File: src/rtl/crc_clk_gate_ctrl.sv
// CRC engine clock-gate sequencer: hold-off, 4-phase req/ack gating,
// wake on activity, gate-event counting and handshake timeout flag.
module crc_clk_gate_ctrl #(
    parameter int HOLDOFF_W   = 8,
    parameter int CNT_W       = 16,
    parameter int TIMEOUT_CYC = 64
) (
    input  logic                 i_clk,
    input  logic                 i_reset,
    input  logic                 i_crc_idle,
    input  logic                 i_activation_pulse,
    input  logic                 i_force_on,
    input  logic [HOLDOFF_W-1:0] i_holdoff,
    input  logic                 i_cg_ack,
    input  logic                 i_timeout_clr,
    output logic                 o_clk_en,
    output logic                 o_cg_req,
    output logic [2:0]           o_state,
    output logic [CNT_W-1:0]     o_gate_cnt,
    output logic                 o_ack_timeout
);

    localparam logic [2:0] ST_ON       = 3'd0;
    localparam logic [2:0] ST_HOLDOFF  = 3'd1;
    localparam logic [2:0] ST_GATE_REQ = 3'd2;
    localparam logic [2:0] ST_OFF      = 3'd3;
    localparam logic [2:0] ST_WAKE_REQ = 3'd4;

    localparam int TMR_W = (TIMEOUT_CYC > 2) ? $clog2(TIMEOUT_CYC) : 1;
    localparam logic [TMR_W-1:0] TMR_LAST = TMR_W'(TIMEOUT_CYC - 1);

    logic [2:0]           state_q;
    logic [2:0]           state_d;
    logic [HOLDOFF_W-1:0] hold_q;
    logic [TMR_W-1:0]     tmr_q;
    logic [CNT_W-1:0]     cnt_q;
    logic                 tmo_q;
    logic                 clk_en_q;
    logic                 req_q;
    logic                 clk_en_d;
    logic                 req_d;
    logic                 gate_done;
    logic                 tmo_set;
    logic                 wake;
    logic                 tmr_hit;
    logic                 in_hs_d;

    assign wake    = i_activation_pulse | ~i_crc_idle | i_force_on;
    assign tmr_hit = (tmr_q == TMR_LAST);
    assign in_hs_d = (state_d == ST_GATE_REQ) || (state_d == ST_WAKE_REQ);

    always_ff @(posedge i_clk or posedge i_reset) begin
        if (i_reset) begin
            state_q  <= ST_ON;
            clk_en_q <= 1'b1;
            req_q    <= 1'b0;
        end else begin
            state_q  <= state_d;
            clk_en_q <= clk_en_d;
            req_q    <= req_d;
        end
    end

    always_comb begin
        state_d   = state_q;
        gate_done = 1'b0;
        tmo_set   = 1'b0;
        case (state_q)
            ST_ON: begin
                if (i_crc_idle && !i_force_on)
                    state_d = (i_holdoff == '0) ? ST_GATE_REQ : ST_HOLDOFF;
            end
            ST_HOLDOFF: begin
                if (wake)
                    state_d = ST_ON;
                else if (hold_q == HOLDOFF_W'(1))
                    state_d = ST_GATE_REQ;
            end
            ST_GATE_REQ: begin
                // a same-cycle ack wins; the wake is picked up from OFF
                if (i_cg_ack) begin
                    state_d   = ST_OFF;
                    gate_done = 1'b1;
                end else if (tmr_hit) begin
                    state_d = ST_WAKE_REQ;
                    tmo_set = 1'b1;
                end else if (wake) begin
                    state_d = ST_WAKE_REQ;
                end
            end
            ST_OFF: begin
                if (wake)
                    state_d = ST_WAKE_REQ;
            end
            ST_WAKE_REQ: begin
                if (!i_cg_ack) begin
                    state_d = ST_ON;
                end else if (tmr_hit) begin
                    state_d = ST_ON;
                    tmo_set = 1'b1;
                end
            end
            default: state_d = ST_ON;
        endcase
    end

    always_comb begin
        clk_en_d = 1'b0;
        req_d    = 1'b0;
        case (state_d)
            ST_ON, ST_HOLDOFF: clk_en_d = 1'b1;
            ST_GATE_REQ: begin
                clk_en_d = 1'b1;
                req_d    = 1'b1;
            end
            ST_OFF:  req_d = 1'b1;
            default: begin
                clk_en_d = 1'b0;
                req_d    = 1'b0;
            end
        endcase
    end

    always_ff @(posedge i_clk or posedge i_reset) begin
        if (i_reset) begin
            hold_q <= '0;
            tmr_q  <= '0;
            cnt_q  <= '0;
            tmo_q  <= 1'b0;
        end else begin
            if (state_q == ST_ON && state_d == ST_HOLDOFF)
                hold_q <= i_holdoff;
            else if (state_q == ST_HOLDOFF)
                hold_q <= hold_q - HOLDOFF_W'(1);

            if (in_hs_d && state_d == state_q)
                tmr_q <= tmr_q + TMR_W'(1);
            else
                tmr_q <= '0;

            if (gate_done && cnt_q != '1)
                cnt_q <= cnt_q + CNT_W'(1);

            if (tmo_set)
                tmo_q <= 1'b1;
            else if (i_timeout_clr)
                tmo_q <= 1'b0;
        end
    end

    assign o_clk_en      = clk_en_q;
    assign o_cg_req      = req_q;
    assign o_state       = state_q;
    assign o_gate_cnt    = cnt_q;
    assign o_ack_timeout = tmo_q;

endmodule

File: config.mk
export PLATFORM = ihp-sg13g2
export DESIGN_NAME = crc_clk_gate_ctrl
export DESIGN_NICKNAME = d
export VERILOG_FILES = /design/src/rtl/crc_clk_gate_ctrl.sv
export SDC_FILE = /design/constraint.sdc
export NUM_CORES = 1
export LEC_CHECK = 0
export ABC_AREA = 0
export BUFFER_PORTS_ARGS = -buffer_cell sg13g2_buf_2
export CELL_PAD_IN_SITES_DETAIL_PLACEMENT = 1
export CELL_PAD_IN_SITES_GLOBAL_PLACEMENT = 1
export CORE_UTILIZATION = 30
export DETAILED_ROUTE_END_ITERATION = 12
export PLACE_DENSITY_LB_ADDON = 0.1
export SYNTH_ARGS = -nofsm -noshare
export SYNTH_HDL_FRONTEND = slang
export SYNTH_SLANG_ARGS = --single-unit
File: constraint.sdc
create_clock -name i_clk -period 1.5 [get_ports i_clk]
set_clock_uncertainty 0.15 [all_clocks]
set_input_delay 0.225 -clock i_clk [delete_from_list [all_inputs] [get_ports i_clk]]
set_output_delay 0.225 -clock i_clk [all_outputs]
set_load 0.005 [all_outputs]
File: ihp-sg13g2_excerpts/config.mk
# Some lines of ihp-sg13g2/config.mk
# A value set with ?= is a default, which the design's own settings replace.
export DONT_USE_CELLS += \
sg13g2_lgcp_1 \
sg13g2_sighold \
sg13g2_slgcp_1 \
sg13g2_dfrbp_2
export CORE_MARGIN ?= 17.5
export PLACE_DENSITY ?= 0.65
export MIN_ROUTING_LAYER    ?= Metal2
export MAX_ROUTING_LAYER    ?= Metal5
File: ihp-sg13g2_excerpts/tech.lef
# Some lines of ihp-sg13g2/lef/sg13g2_tech.lef
LAYER Metal2
  TYPE ROUTING ;
  DIRECTION VERTICAL ;
  PITCH 0.48 ;
  WIDTH 0.20 ;
END Metal2
LAYER Metal3
  TYPE ROUTING ;
  DIRECTION HORIZONTAL ;
  PITCH 0.42 ;
  WIDTH 0.20 ;
END Metal3
LAYER Metal4
  TYPE ROUTING ;
  DIRECTION VERTICAL ;
  PITCH 0.48 ;
  WIDTH 0.20 ;
END Metal4
LAYER Metal5
  TYPE ROUTING ;
  DIRECTION HORIZONTAL ;
  PITCH 0.42 ;
  WIDTH 0.20 ;
END Metal5
# Some lines of ihp-sg13g2/lef/sg13g2_stdcell.lef
SITE CoreSite
  CLASS CORE ;
  SIZE 0.48 BY 3.78 ;
END CoreSite
File: ihp-sg13g2_excerpts/setRC.tcl
# Some lines of ihp-sg13g2/setRC.tcl
# kohm/um and pF/um, for estimates until the routed wires are extracted.
set_layer_rc -layer Metal2 -resistance 2.53519E-03 -capacitance 1.69121E-04
set_layer_rc -layer Metal3 -resistance 1.54329E-03 -capacitance 1.82832E-04
set_layer_rc -layer Metal4 -resistance 6.31424E-04 -capacitance 1.66454E-04
set_layer_rc -layer Metal5 -resistance 6.84051E-04 -capacitance 8.57431E-05
set_wire_rc -signal -resistance 2.07259E-03 -capacitance 1.73072E-04
set_wire_rc -clock -resistance 2.48603E-03 -capacitance 1.44812E-04
File: ihp-sg13g2_excerpts/cells.lib
/* An excerpt, not the whole library; the values are those that the flow read. Cells: for some kinds
   of gate, the type with the most total area after synthesis of the first run. Some cells of the
   worst setup path after synthesis of the first run are included. Delay tables are given for some
   arcs of that path. Of an arc's conditions, only those that set its delay on the path are kept.
   Everything else is left out. */
/* ihp-sg13g2/lib/sg13g2_stdcell_typ_1p20V_25C.lib */
library (sg13g2_stdcell_typ_1p20V_25C) {
  delay_model : table_lookup;
  capacitive_load_unit (1,pf);
  leakage_power_unit : "1pW";
  time_unit : "1ns";
  voltage_unit : "1V";
  nom_temperature : 25;
  nom_voltage : 1.2;
  operating_conditions (sg13g2_stdcell_typ_1p20V_25C) {
    process : 1;
    temperature : 25;
    voltage : 1.2;
  }
  lu_table_template (TIMING_DELAY_7x7ds1) {
    variable_1 : input_net_transition;
    variable_2 : total_output_net_capacitance;
  }
  cell (sg13g2_dfrbpq_1) {
    area : 48.9888;
    cell_leakage_power : 510.516;
    pin (Q) {
      direction : "output";
      function : "IQ";
    }
    pin (CLK) {
      direction : "input";
      capacitance : 0.00276968;
    }
    pin (D) {
      direction : "input";
      capacitance : 0.00141962;
    }
    pin (RESET_B) {
      direction : "input";
      capacitance : 0.00508666;
    }
    ff (IQ,IQN) {
      clear : "RESET_B'";
      clocked_on : "CLK";
      next_state : "D";
    }
  }
  cell (sg13g2_nand2_1) {
    area : 7.2576;
    cell_leakage_power : 81.2456;
    pin (Y) {
      direction : "output";
      function : "!(A*B)";
    }
    pin (A) {
      direction : "input";
      capacitance : 0.00288593;
    }
    pin (B) {
      direction : "input";
      capacitance : 0.00297812;
    }
  }
  cell (sg13g2_nand4_1) {
    area : 10.8864;
    pin (Y) {
      direction : "output";
      function : "!(A*B*C*D)";
      timing () {
        related_pin : "B";
        timing_sense : negative_unate;
        timing_type : combinational;
        cell_fall (TIMING_DELAY_7x7ds1) {
          index_1 ("0.0186, 0.0966, 0.174, 0.3294, 0.6408, 1.263, 2.5074");
          index_2 ("0.001, 0.0234, 0.039, 0.0648, 0.108, 0.18, 0.3");
          values ( \
            "0.0712232, 0.249198, 0.371532, 0.573904, 0.912287, 1.4768, 2.41725", \
            "0.0971045, 0.281225, 0.404159, 0.607289, 0.945852, 1.51009, 2.45048", \
            "0.115536, 0.311595, 0.435433, 0.638403, 0.97753, 1.54208, 2.48256", \
            "0.142168, 0.366828, 0.495835, 0.701153, 1.0408, 1.60588, 2.54714", \
            "0.179651, 0.458491, 0.602686, 0.821321, 1.16821, 1.73442, 2.67545", \
            "0.235331, 0.597597, 0.774187, 1.02576, 1.4034, 1.98936, 2.93715", \
            "0.322433, 0.80121, 1.02814, 1.34115, 1.78887, 2.44142, 3.4374" \
          );
        }
      }
    }
    pin (A) {
      direction : "input";
      capacitance : 0.00287103;
    }
    pin (B) {
      direction : "input";
      capacitance : 0.00301034;
    }
    pin (C) {
      direction : "input";
      capacitance : 0.00302907;
    }
    pin (D) {
      direction : "input";
      capacitance : 0.00299934;
    }
  }
  cell (sg13g2_o21ai_1) {
    area : 9.072;
    cell_leakage_power : 126.64;
    pin (Y) {
      direction : "output";
      function : "!((A1+A2)*B1)";
    }
    pin (A1) {
      direction : "input";
      capacitance : 0.00337155;
    }
    pin (A2) {
      direction : "input";
      capacitance : 0.0033406;
    }
    pin (B1) {
      direction : "input";
      capacitance : 0.00320963;
    }
  }
  cell (sg13g2_xnor2_1) {
    area : 14.5152;
    cell_leakage_power : 194.767;
    pin (Y) {
      direction : "output";
      function : "!(A^B)";
      timing () {
        related_pin : "B";
        timing_sense : positive_unate;
        timing_type : combinational;
        when : "A";
        cell_fall (TIMING_DELAY_7x7ds1) {
          index_1 ("0.0186, 0.0966, 0.174, 0.3294, 0.6408, 1.263, 2.5074");
          index_2 ("0.001, 0.0234, 0.039, 0.0648, 0.108, 0.18, 0.3");
          values ( \
            "0.0719399, 0.16319, 0.226812, 0.332832, 0.510714, 0.807499, 1.30246", \
            "0.103958, 0.197621, 0.261463, 0.36738, 0.544958, 0.841922, 1.3369", \
            "0.124748, 0.219568, 0.283388, 0.389361, 0.566959, 0.863857, 1.35867", \
            "0.154555, 0.252014, 0.315671, 0.421833, 0.598694, 0.895938, 1.39053", \
            "0.19492, 0.296388, 0.360298, 0.466335, 0.643191, 0.939194, 1.43381", \
            "0.244924, 0.354675, 0.419307, 0.524735, 0.701758, 0.997893, 1.49123", \
            "0.304219, 0.432399, 0.497355, 0.60497, 0.782212, 1.07803, 1.5721" \
          );
        }
      }
    }
    pin (A) {
      direction : "input";
      capacitance : 0.00562179;
    }
    pin (B) {
      direction : "input";
      capacitance : 0.00508831;
    }
  }
}
Word-level counts from Yosys, hierarchy flattened --
Cells that the tools add are included. W data, S select, Z words.
Storage, ports and cells: register bits 36, word-level logic and storage cells 61
Cells by class: muxes and demuxes 23, reduce and logical (&&, ||, !) cells 13, $add $sub $neg 3, bitwise operators 3, equality and inequality tests 12
Operator list (number):
- $mux W3 | 8
- $add A16 B1 Y16 const B | 1
- $mux W8 | 2
- $ne A16 B16 Y1 const B | 1
- $pmux W3 S5 | 1
- $eq A3 B2 Y1 const B | 4
- $mux W1 | 9
- $eq A8 B1 Y1 const B | 1
- $logic_not A8 Y1 | 1
- $sub A8 B1 Y8 const B | 1
- $add A6 B1 Y6 const B | 1
- $eq A3 B1 Y1 const B | 2
- $eq A3 B3 Y1 const B | 2
- $eq A6 B6 Y1 const B | 1
- $logic_not A3 Y1 | 2
- $mux W6 | 1
- $logic_and A1 B1 Y1 | 4
- $reduce_bool A2 Y1 | 2
- $eq A3 B3 Y1 | 1
- $reduce_or A3 Y1 | 1
- $mux W2 | 1
- $or A1 B1 Y1 | 2
- $pmux W1 S2 | 1
- $reduce_or A2 Y1 | 1
- other kinds (3) | 3

Longest topological paths before layout --
Gate-level depths: netlist of the first run.
depth after elaboration 11, gate-level depth with buffers 8

Worst setup path before layout of the first run --
OpenSTA, ideal clock, no wires.
kind flip-flop to flip-flop, from register o_cg_req (netlist name), to register cnt_q[10] (netlist: o_gate_cnt[10]), setup time 0.123 ns, required time 1.227 ns, buffers on the path 1, data arrival time 1.071 ns, stages on the path, launching flop included 7, period minus slack after synthesis 1.344 ns, slack 0.156 ns, cell sequence dfrbpq_1 > buf_8 > nor2b_2 > nand4_1 > nor3_2 > nand4_1 > xnor2_1
RTL lines:
- end signal, assigned | RTL line 142 | cnt_q <= cnt_q + CNT_W'(1);
- end, declared | RTL line 36 | logic [CNT_W-1:0] cnt_q;

Worst setup path after layout of the first run --
from register cnt_q[1] (netlist: o_gate_cnt[1]), to register cnt_q[8] (netlist: o_gate_cnt[8])
On the way: cells in the longest elaborated chain, start to end 2, elaborated cells between the ends (all ways) 3, classes of those cells add/sub (1); eq/ne (1); reduce/logical (1)
Ends and longest elaborated chain:
- branches (longest 2 deep; another with $add A16 B1 Y16)
Several ways; the timed one is not identified. A chain may end at the register's enable or synchronous reset.

Cells and area after synthesis of the first run, for the excerpt's cell types --
Cells by type:
- dfrbpq_1 | number 35, total area 1714.6 sq um
- nand2_1 | number 21, total area 152.4 sq um
- xnor2_1 | number 10, total area 145.2 sq um
- o21ai_1 | number 15, total area 136.1 sq um
- nand4_1 | number 9, total area 98.0 sq um
- other types (25) | number 128, total area 1291.7 sq um
- all cells | number 218, total area 3537.9 sq um

Worst setup path after synthesis of the first run, arc by arc --
OpenSTA, ideal clock, no wires.
Launch: kind flip-flop to flip-flop, launch clock arrival 0.0000 ns
Arcs:
- dfrbpq_1 | pins CLK->Q, edge in and out rise->rise, input slew 0.0000 ns, load capacitance 0.0160 pF, cell delay 0.1910 ns, arrival at the output 0.1910 ns
- buf_8 | pins A->X, edge in and out rise->rise, input slew 0.0747 ns, load capacitance 0.0303 pF, cell delay 0.0947 ns, arrival at the output 0.2856 ns
- nor2b_2 | pins B_N->Y, edge in and out rise->rise, input slew 0.0310 ns, load capacitance 0.0092 pF, cell delay 0.1087 ns, arrival at the output 0.3944 ns
- nand4_1 | pins B->Y, edge in and out rise->fall, input slew 0.0624 ns, load capacitance 0.0173 pF, cell delay 0.2179 ns, arrival at the output 0.6122 ns
- nor3_2 | pins A->Y, edge in and out fall->rise, input slew 0.2226 ns, load capacitance 0.0176 pF, cell delay 0.1952 ns, arrival at the output 0.8074 ns
- nand4_1 | pins D->Y, edge in and out rise->fall, input slew 0.1562 ns, load capacitance 0.0051 pF, cell delay 0.1561 ns, arrival at the output 0.9636 ns
- xnor2_1 | pins B->Y, edge in and out fall->fall, input slew 0.1019 ns, load capacitance 0.0014 pF, cell delay 0.1072 ns, arrival at the output 1.0707 ns
At the end point: data arrival time 1.0707 ns, required time 1.2272 ns, slack 0.1565 ns

==> out/results.txt, run 1 <==
Initial antenna violation count - 0
Critical Path Fanout Max - 4
Clock power frac - 0.230
Crit path largest cell delay - 0.22 ns
Final Max Slew Viols - 0
Worst setup SP type - register
Combinational power share - 0.101
CP max-delay cell - dfrbpq_1
FMAX - 730 MHz
Worst-case clock buffer depth - 2
GP Congestion - 0.493
Metal3 Routed Length - 3.32 mm
Buf/Inv on CP - 2
Status - finished, final reports clean
Die X - 144 um
Critical path required time - 1.46 ns
Critical path arrival - 1.33 ns
Global-route usage over all layers - 0.0540
Worst hold stages - 3
Core area - 11,400 um2
Pwr per Cell Area - 475 nW/um2
CTS tree - done
Post-Syn Instances - 218
DRC viols - 0
CTS buffer count - 9
Crit path max-delay family - simple AND/OR/NAND/NOR gates
Hold buffers post-CTS - 0
Fin crit share - 0.914
Max Cap Viol - 0
Tap Cells - 0
DRT iter0 DRCs - 111
Final Routed Wirelength - 7.68 mm
Post-Route Utilization - 0.379
Via count - 1,821
Share of post-route cells with drive strength above 1 - 0.187
Crit path time final - 1.37 ns
Post-synth net total - 233
Vias in the first global route - 1,963
Critical path type - reg -> reg
Power Total - 2060 uW
Crit-path most repeated cell - buf_1
Initial core utilization - 0.310
CTS sink count - 35
Drt first pass iters - 4
Psw - 390 uW
Setup violations, final - 0
Total Die Area - 20,600 um2
# port buffers - 36
Final-layout fill cell count - 852
Routed wl Metal4 - 118 um
Crit. End Element - register
Root Buffer - buf_4
Global-route wire length before repair - 12.3 mm
Vias/cell - 5.87
Pint - 1670 uW
Die Y - 144 um
Final ANT Viol Nets - 0
Worst-skew pair later-pin latency - 0.23 ns
IO Count - 37
H-tree level count - 3
Clock Pin Slew Worst Setup and Hold Paths - 0.05 ns
Worst Tran Pin Value - 0.227 ns
RSZ-0062 raised after global routing - no
R2R cell count - 7
Setup TNS Final - 0 ns
Antenna fix cells - 0
P&R area growth vs syn - 22.6%
Sequential fraction of the synthesis area - 0.485
Detail Placement HPWL - 5.98 mm
Ys Warns - 1
Max-fanout violation count - 0
Wl on Metal2 - 4.23 mm
Largest net degree at the start of global routing - 9
Row count - 28
Peak VDD IR - 10.7 mV
Post-synthesis cell type count - 30
Routed len/inst - 24.8 um
CP Cell Sequence - and4_1 -> nand4_1 -> buf_1 -> nor3_2 -> buf_1 -> nand2_1 -> xnor2_1
Layout net count - 322
Class of the tightest hold or removal check - in -> reg
Final Hold Fails - 0
Post-Syn Area - 3540 um2
Rel. slew slack - 0.909
Flop pwr share - 0.669
Levels on crit path - 7
Leakage - 0.430 uW
Yosys reg bits - 35
Switching part of the total - 0.190
Avg Cell Area, Syn - 16.2 um2
Global route overflow - 0
cell usage after synthesis:
master / instances / area, um2
a21o_1: 3 / 38.1
a21oi_1: 11 / 99.8
a221oi_1: 9 / 131
a22oi_1: 4 / 43.4
and2_1: 11 / 99.8
and3_1: 2 / 25.4
and4_1: 2 / 29.0
buf_1: 3 / 21.8
buf_2: 2 / 18.1
buf_8: 1 / 23.6
dfrbpq_1: 35 / 1710
inv_1: 12 / 65.3
mux2_1: 1 / 18.1
nand2_1: 21 / 152
nand2b_1: 10 / 90.7
nand3_1: 13 / 118
nand3b_1: 1 / 12.7
nand4_1: 9 / 98.0
nor2_1: 15 / 109
nor2b_1: 8 / 72.6
nor2b_2: 1 / 12.7
nor3_1: 5 / 45.4
nor3_2: 2 / 32.7
nor4_2: 4 / 87.1
o21ai_1: 15 / 136
or2_1: 3 / 27.2
or3_1: 2 / 25.4
or4_2: 1 / 16.3
xnor2_1: 10 / 145
xor2_1: 2 / 29.0
metrics by stage:
stage / hold WS (ns) / instance area, um2 / instances / setup slack (ns)
after floorplan: 0.118 / 3540 / 218 / 0.156
after detailed placement: 0.137 / 4130 / 290 / 0.0453
after global routing: 0.0214 / 4340 / 310 / 0.00143
after global placement: 0.130 / 4130 / 290 / 0.0670
after CTS: 0.0329 / 4290 / 304 / 0.0441
final: 0.0394 / 4340 / 310 / 0.130
power by group through the flow:
stage	combinational, uW	sequential, uW	clock (uW)
6_report	208	1380	473
4_1_cts	208	1380	495
5_1_grt	236	1380	541
3_3_place_gp	208	1390	0
2_1_floorplan	108	1390	0
3_5_place_dp	207	1390	0
routing by layer:
metal,global-route usage,up-vias,part of all wire
Metal2,0.137,805,0.55
Metal3,0.0848,30,0.43
Metal1,-,981,-
Metal5,0,-,0.0022
Metal4,0,5,0.015
cell families after synthesis:
group / Yosys count / synth area share
flops: 35 / 0.485
xor+xnor: 12 / 0.0492
buf+inv: 18 / 0.0364
simple gates: 110 / 0.298
compound gates: 42 / 0.127
mux: 1 / 0.00513
state kept, by name, summed over array words and instances (netlist names):
signal         flops
o_cg_req           1
o_ack_timeout      1
o_state            2
o_gate_cnt        16
hold_q             8
tmr_q              6
o_clk_en           1
worst reg2reg max path: cells and delay by family (launching register included):
kind / cells / stage delay, ns
and+or+nand+nor: 4 / 0.53
buffers and inverters: 2 / 0.25
DFF: 1 / 0.22
xor gates and xnor gates: 1 / 0.10
layout by cell type, fill, tap and decap left out, types with 3 or more instances in the layout:
cell type	synthesis	routed
nor3_1	5	5
nand2b_1	10	10
or2_1	3	3
a221oi_1	9	9
nor2_1	15	15
nand4_1	9	9
a21o_1	3	3
nand2_1	21	21
buf_4	0	10
nor4_2	4	4
buf_1	3	44
xnor2_1	10	10
o21ai_1	15	15
dfrbpq_1	35	34
a22oi_1	4	4
nor2b_1	8	8
and2_1	11	11
nand3_1	13	13
inv_1	12	17
buf_2	2	38
a21oi_1	11	11
final cells by class:
class,count,area (um2),area share
clock buffer,9,131,0.0301
timing repair buffer,84,702,0.162
multi-input combinational,165,1690,0.391
inverter,12,65.3,0.0151
clock inverter,5,27.2,0.00628
sequential,35,1720,0.396
final timing paths:
| check | from | slack [ns] | endpoint |
|---|---|---|---|
| setup / recovery | o_gate_cnt[1]$_DFFE_PP0P_ | 0.13 | o_gate_cnt[8]$_DFFE_PP0P_ |
| hold / removal | i_holdoff[0] | 0.04 | hold_q[0]$_DFFE_PP0P_ |
| setup reg to reg | o_gate_cnt[1]$_DFFE_PP0P_ | 0.13 | o_gate_cnt[8]$_DFFE_PP0P_ |
| hold reg to reg | o_gate_cnt[10]$_DFFE_PP0P_ | 0.14 | o_gate_cnt[10]$_DFFE_PP0P_ |
| max in group asynchronous | i_reset | 0.71 | o_gate_cnt[10]$_DFFE_PP0P_ |
| min in group asynchronous | i_reset | 0.11 | hold_q[4]$_DFFE_PP0P_ |
what timing repair did:
| item | 4_1_cts | 5_1_grt |
|---|---|---|
| gates resized for setup | 0 | 1 |
| setup buffers | 0 | 6 |
| endpoints found under the setup margin | 0 | 6 |
Note: power is estimated with default switching activity, not from simulation.
==> run 2: changes to the inputs <==
--- a/config.mk
+++ b/config.mk
@@ -11,7 +11,8 @@
 export CELL_PAD_IN_SITES_GLOBAL_PLACEMENT = 1
 export CORE_UTILIZATION = 30
 export DETAILED_ROUTE_END_ITERATION = 12
-export PLACE_DENSITY_LB_ADDON = 0.1
+export GPL_TIMING_DRIVEN = 0
+export PLACE_DENSITY_LB_ADDON = 0.05
 export SYNTH_ARGS = -nofsm -noshare
 export SYNTH_HDL_FRONTEND = slang
 export SYNTH_SLANG_ARGS = --single-unit
==> run 2 against run 1 <==
Against the previous run: non-clock buffer count unchanged; hold slack improved by 0.0021 ns; clock power decreased by 3%; final area increased by 2.1%; critical endpoint is now tmr_q[1]$_DFF_PP0_; maximum frequency decreased by 5.3%; clock-buffer cell count unchanged; sequential power about the same.
==> out/results.txt, run 2 (synthesis gave the netlist of run 1 again) <==
Status - finished, final reports clean
Placed Area - 3930 um2
Die X - 144 um
Final Routed Wirelength - 8.02 mm
Vias/cell - 5.92
Critical path arrival - 1.38 ns
Antenna fix cells - 0
Wl on Metal2 - 4.26 mm
Peak VDD IR - 4.57 mV
Die Y - 144 um
Post-route cell area - 4430 um2
Max Cap Viol - 0
FMAX - 691 MHz
Total Die Area - 20,600 um2
Initial antenna violation count - 0
DRT iter0 DRCs - 91
Final Max Slew Viols - 0
CTS buffer count - 9
Worst Hold Endpoint - o_ack_timeout$_DFFE_PP0P_
Critical Path Fanout Max - 8
Placed cell count - 263
Most common cell after layout, fill and taps aside - buf_2
Final Worst Setup Slack - 0.0537 ns
Row count - 28
Most frequent cells in the layout - buf_2, buf_1, dfrbpq_1, nand2_1
Number of flip-flops in the largest register - 16
H-tree level count - 3
RSZ-0062 raised after global routing - yes
Worst-case clock buffer depth - 2
Routed wl Metal4 - 109 um
Drt first pass iters - 4
Min-Delay Startpoint - i_timeout_clr
Core area - 11,400 um2
Worst hold stages - 3
Worst Tran Pin Value - 0.286 ns
FF-to-FF End - tmr_q[1]$_DFF_PP0_
Pwr per Cell Area - 466 nW/um2
WHS - 0.0414 ns
Vias in the first global route - 1,987
Hold buffers post-CTS - 0
Layout net count - 322
Root Buffer - buf_4
Tap Cells - 0
Initial core utilization - 0.310
Largest net degree at the start of global routing - 9
Layout Cells excl Fill - 310
Via count - 1,835
Max-fanout violation count - 0
Global-route wire length before repair - 12.6 mm
R2r startpoint - o_state[2]$_DFF_PP0_
Clock Pin Slew Worst Setup and Hold Paths - 0.04 ns
Setup violations, final - 0
Fin crit share - 0.964
Crit path time final - 1.45 ns
CTS tree - done
DRC viols - 0
# port buffers - 36
Final Hold Fails - 0
CTS sink count - 35
R2R cell count - 9
Crit. End Element - register
Setup TNS Final - 0 ns
Class of the tightest hold or removal check - in -> reg
Worst-skew pair later-pin latency - 0.22 ns
P&R area growth vs syn - 25.2%
Routed len/inst - 25.9 um
Metal3 Routed Length - 3.65 mm
R2R setup slack - 0.05 ns
Share of post-route cells with drive strength above 1 - 0.248
Leakage - 0.430 uW
Global-route usage over all layers - 0.0553
GP Congestion - 0.473
Critical path type - reg -> reg
Global route overflow - 0
Critical path required time - 1.43 ns
Worst setup SP type - register
Pre-CTS setup slack - -0.306 ns
Final ANT Viol Nets - 0
IO Count - 37
Detail Placement HPWL - 5.86 mm
Rel. slew slack - 0.886
==> run 2: changes by cell type in the layout (fill, tap and decap cells not counted), moves of 3 or more <==
cell	previous run	this run
buf_1	44	34
buf_2	38	41
buf_4	10	16
dfrbpq_1	34	30
dfrbpq_2	1	5
==> run 2: how the worst max path moves through the flow <==
stage / endpoint / start / slack, ns
floorplan: o_gate_cnt[10]$_DFFE_PP0P_ / o_cg_req$_DFF_PP0_ / 0.16
finish: tmr_q[1]$_DFF_PP0_ / o_state[2]$_DFF_PP0_ / 0.05
CTS: o_gate_cnt[10]$_DFFE_PP0P_ / o_cg_req$_DFF_PP0_ / 0.002
global route: tmr_q[1]$_DFF_PP0_ / hold_q[0]$_DFFE_PP0P_ / -0.05
detailed placement: tmr_q[5]$_DFF_PP0_ / o_cg_req$_DFF_PP0_ / -0.31
global placement: tmr_q[5]$_DFF_PP0_ / i_holdoff[4] / -0.23
==> run 2: worst max-delay path, cell delays in order (launching register included) <==
cell      delay [ns]
dfrbpq_1        0.19
buf_2           0.09
buf_4           0.12
nor2_1          0.07
and3_1          0.12
a221oi_1        0.14
buf_2           0.12
o21ai_1         0.06
buf_4           0.10
a221oi_1        0.15
==> run 2: metal layers <==
layer	vias up	share of wire	track usage
Metal3	20	0.46	0.0917
Metal5	-	0	0
Metal4	0	0.014	0
Metal2	836	0.53	0.134
Metal1	979	-	-
==> run 2: cell type report <==
| cell class | instances | area (um2) |
|---|---|---|
| plain buffers | 5 | 70.8 |
| clock buffers | 9 | 131 |
| clock inverters | 5 | 27.2 |
| fillers | 830 | 7000 |
| inverters | 12 | 67.1 |
| multi-input cells | 165 | 1710 |
| flip-flops and latches | 35 | 1720 |
| repair buffers | 79 | 697 |
==> run 2: what timing repair did <==
item                                    CTS  global route
setup buffers                            21            13
endpoints found under the setup margin   29            28
resized for setup                         8            10
pin swaps                                 8            12
==> run 2: power breakdown <==
part | switching [uW] | internal (uW) | total (uW)
combinational | 120 | 95.6 | 215
clock | 229 | 230 | 459
sequential | 33.8 | 1350 | 1390
==> run 2: metrics by stage <==
stage                     total power, uW  utilization
after floorplan                      1500            -
after global routing                 2160        0.387
after detailed placement             1570        0.344
after CTS                            2050        0.375
final                                2060        0.387
after global placement               1570        0.338
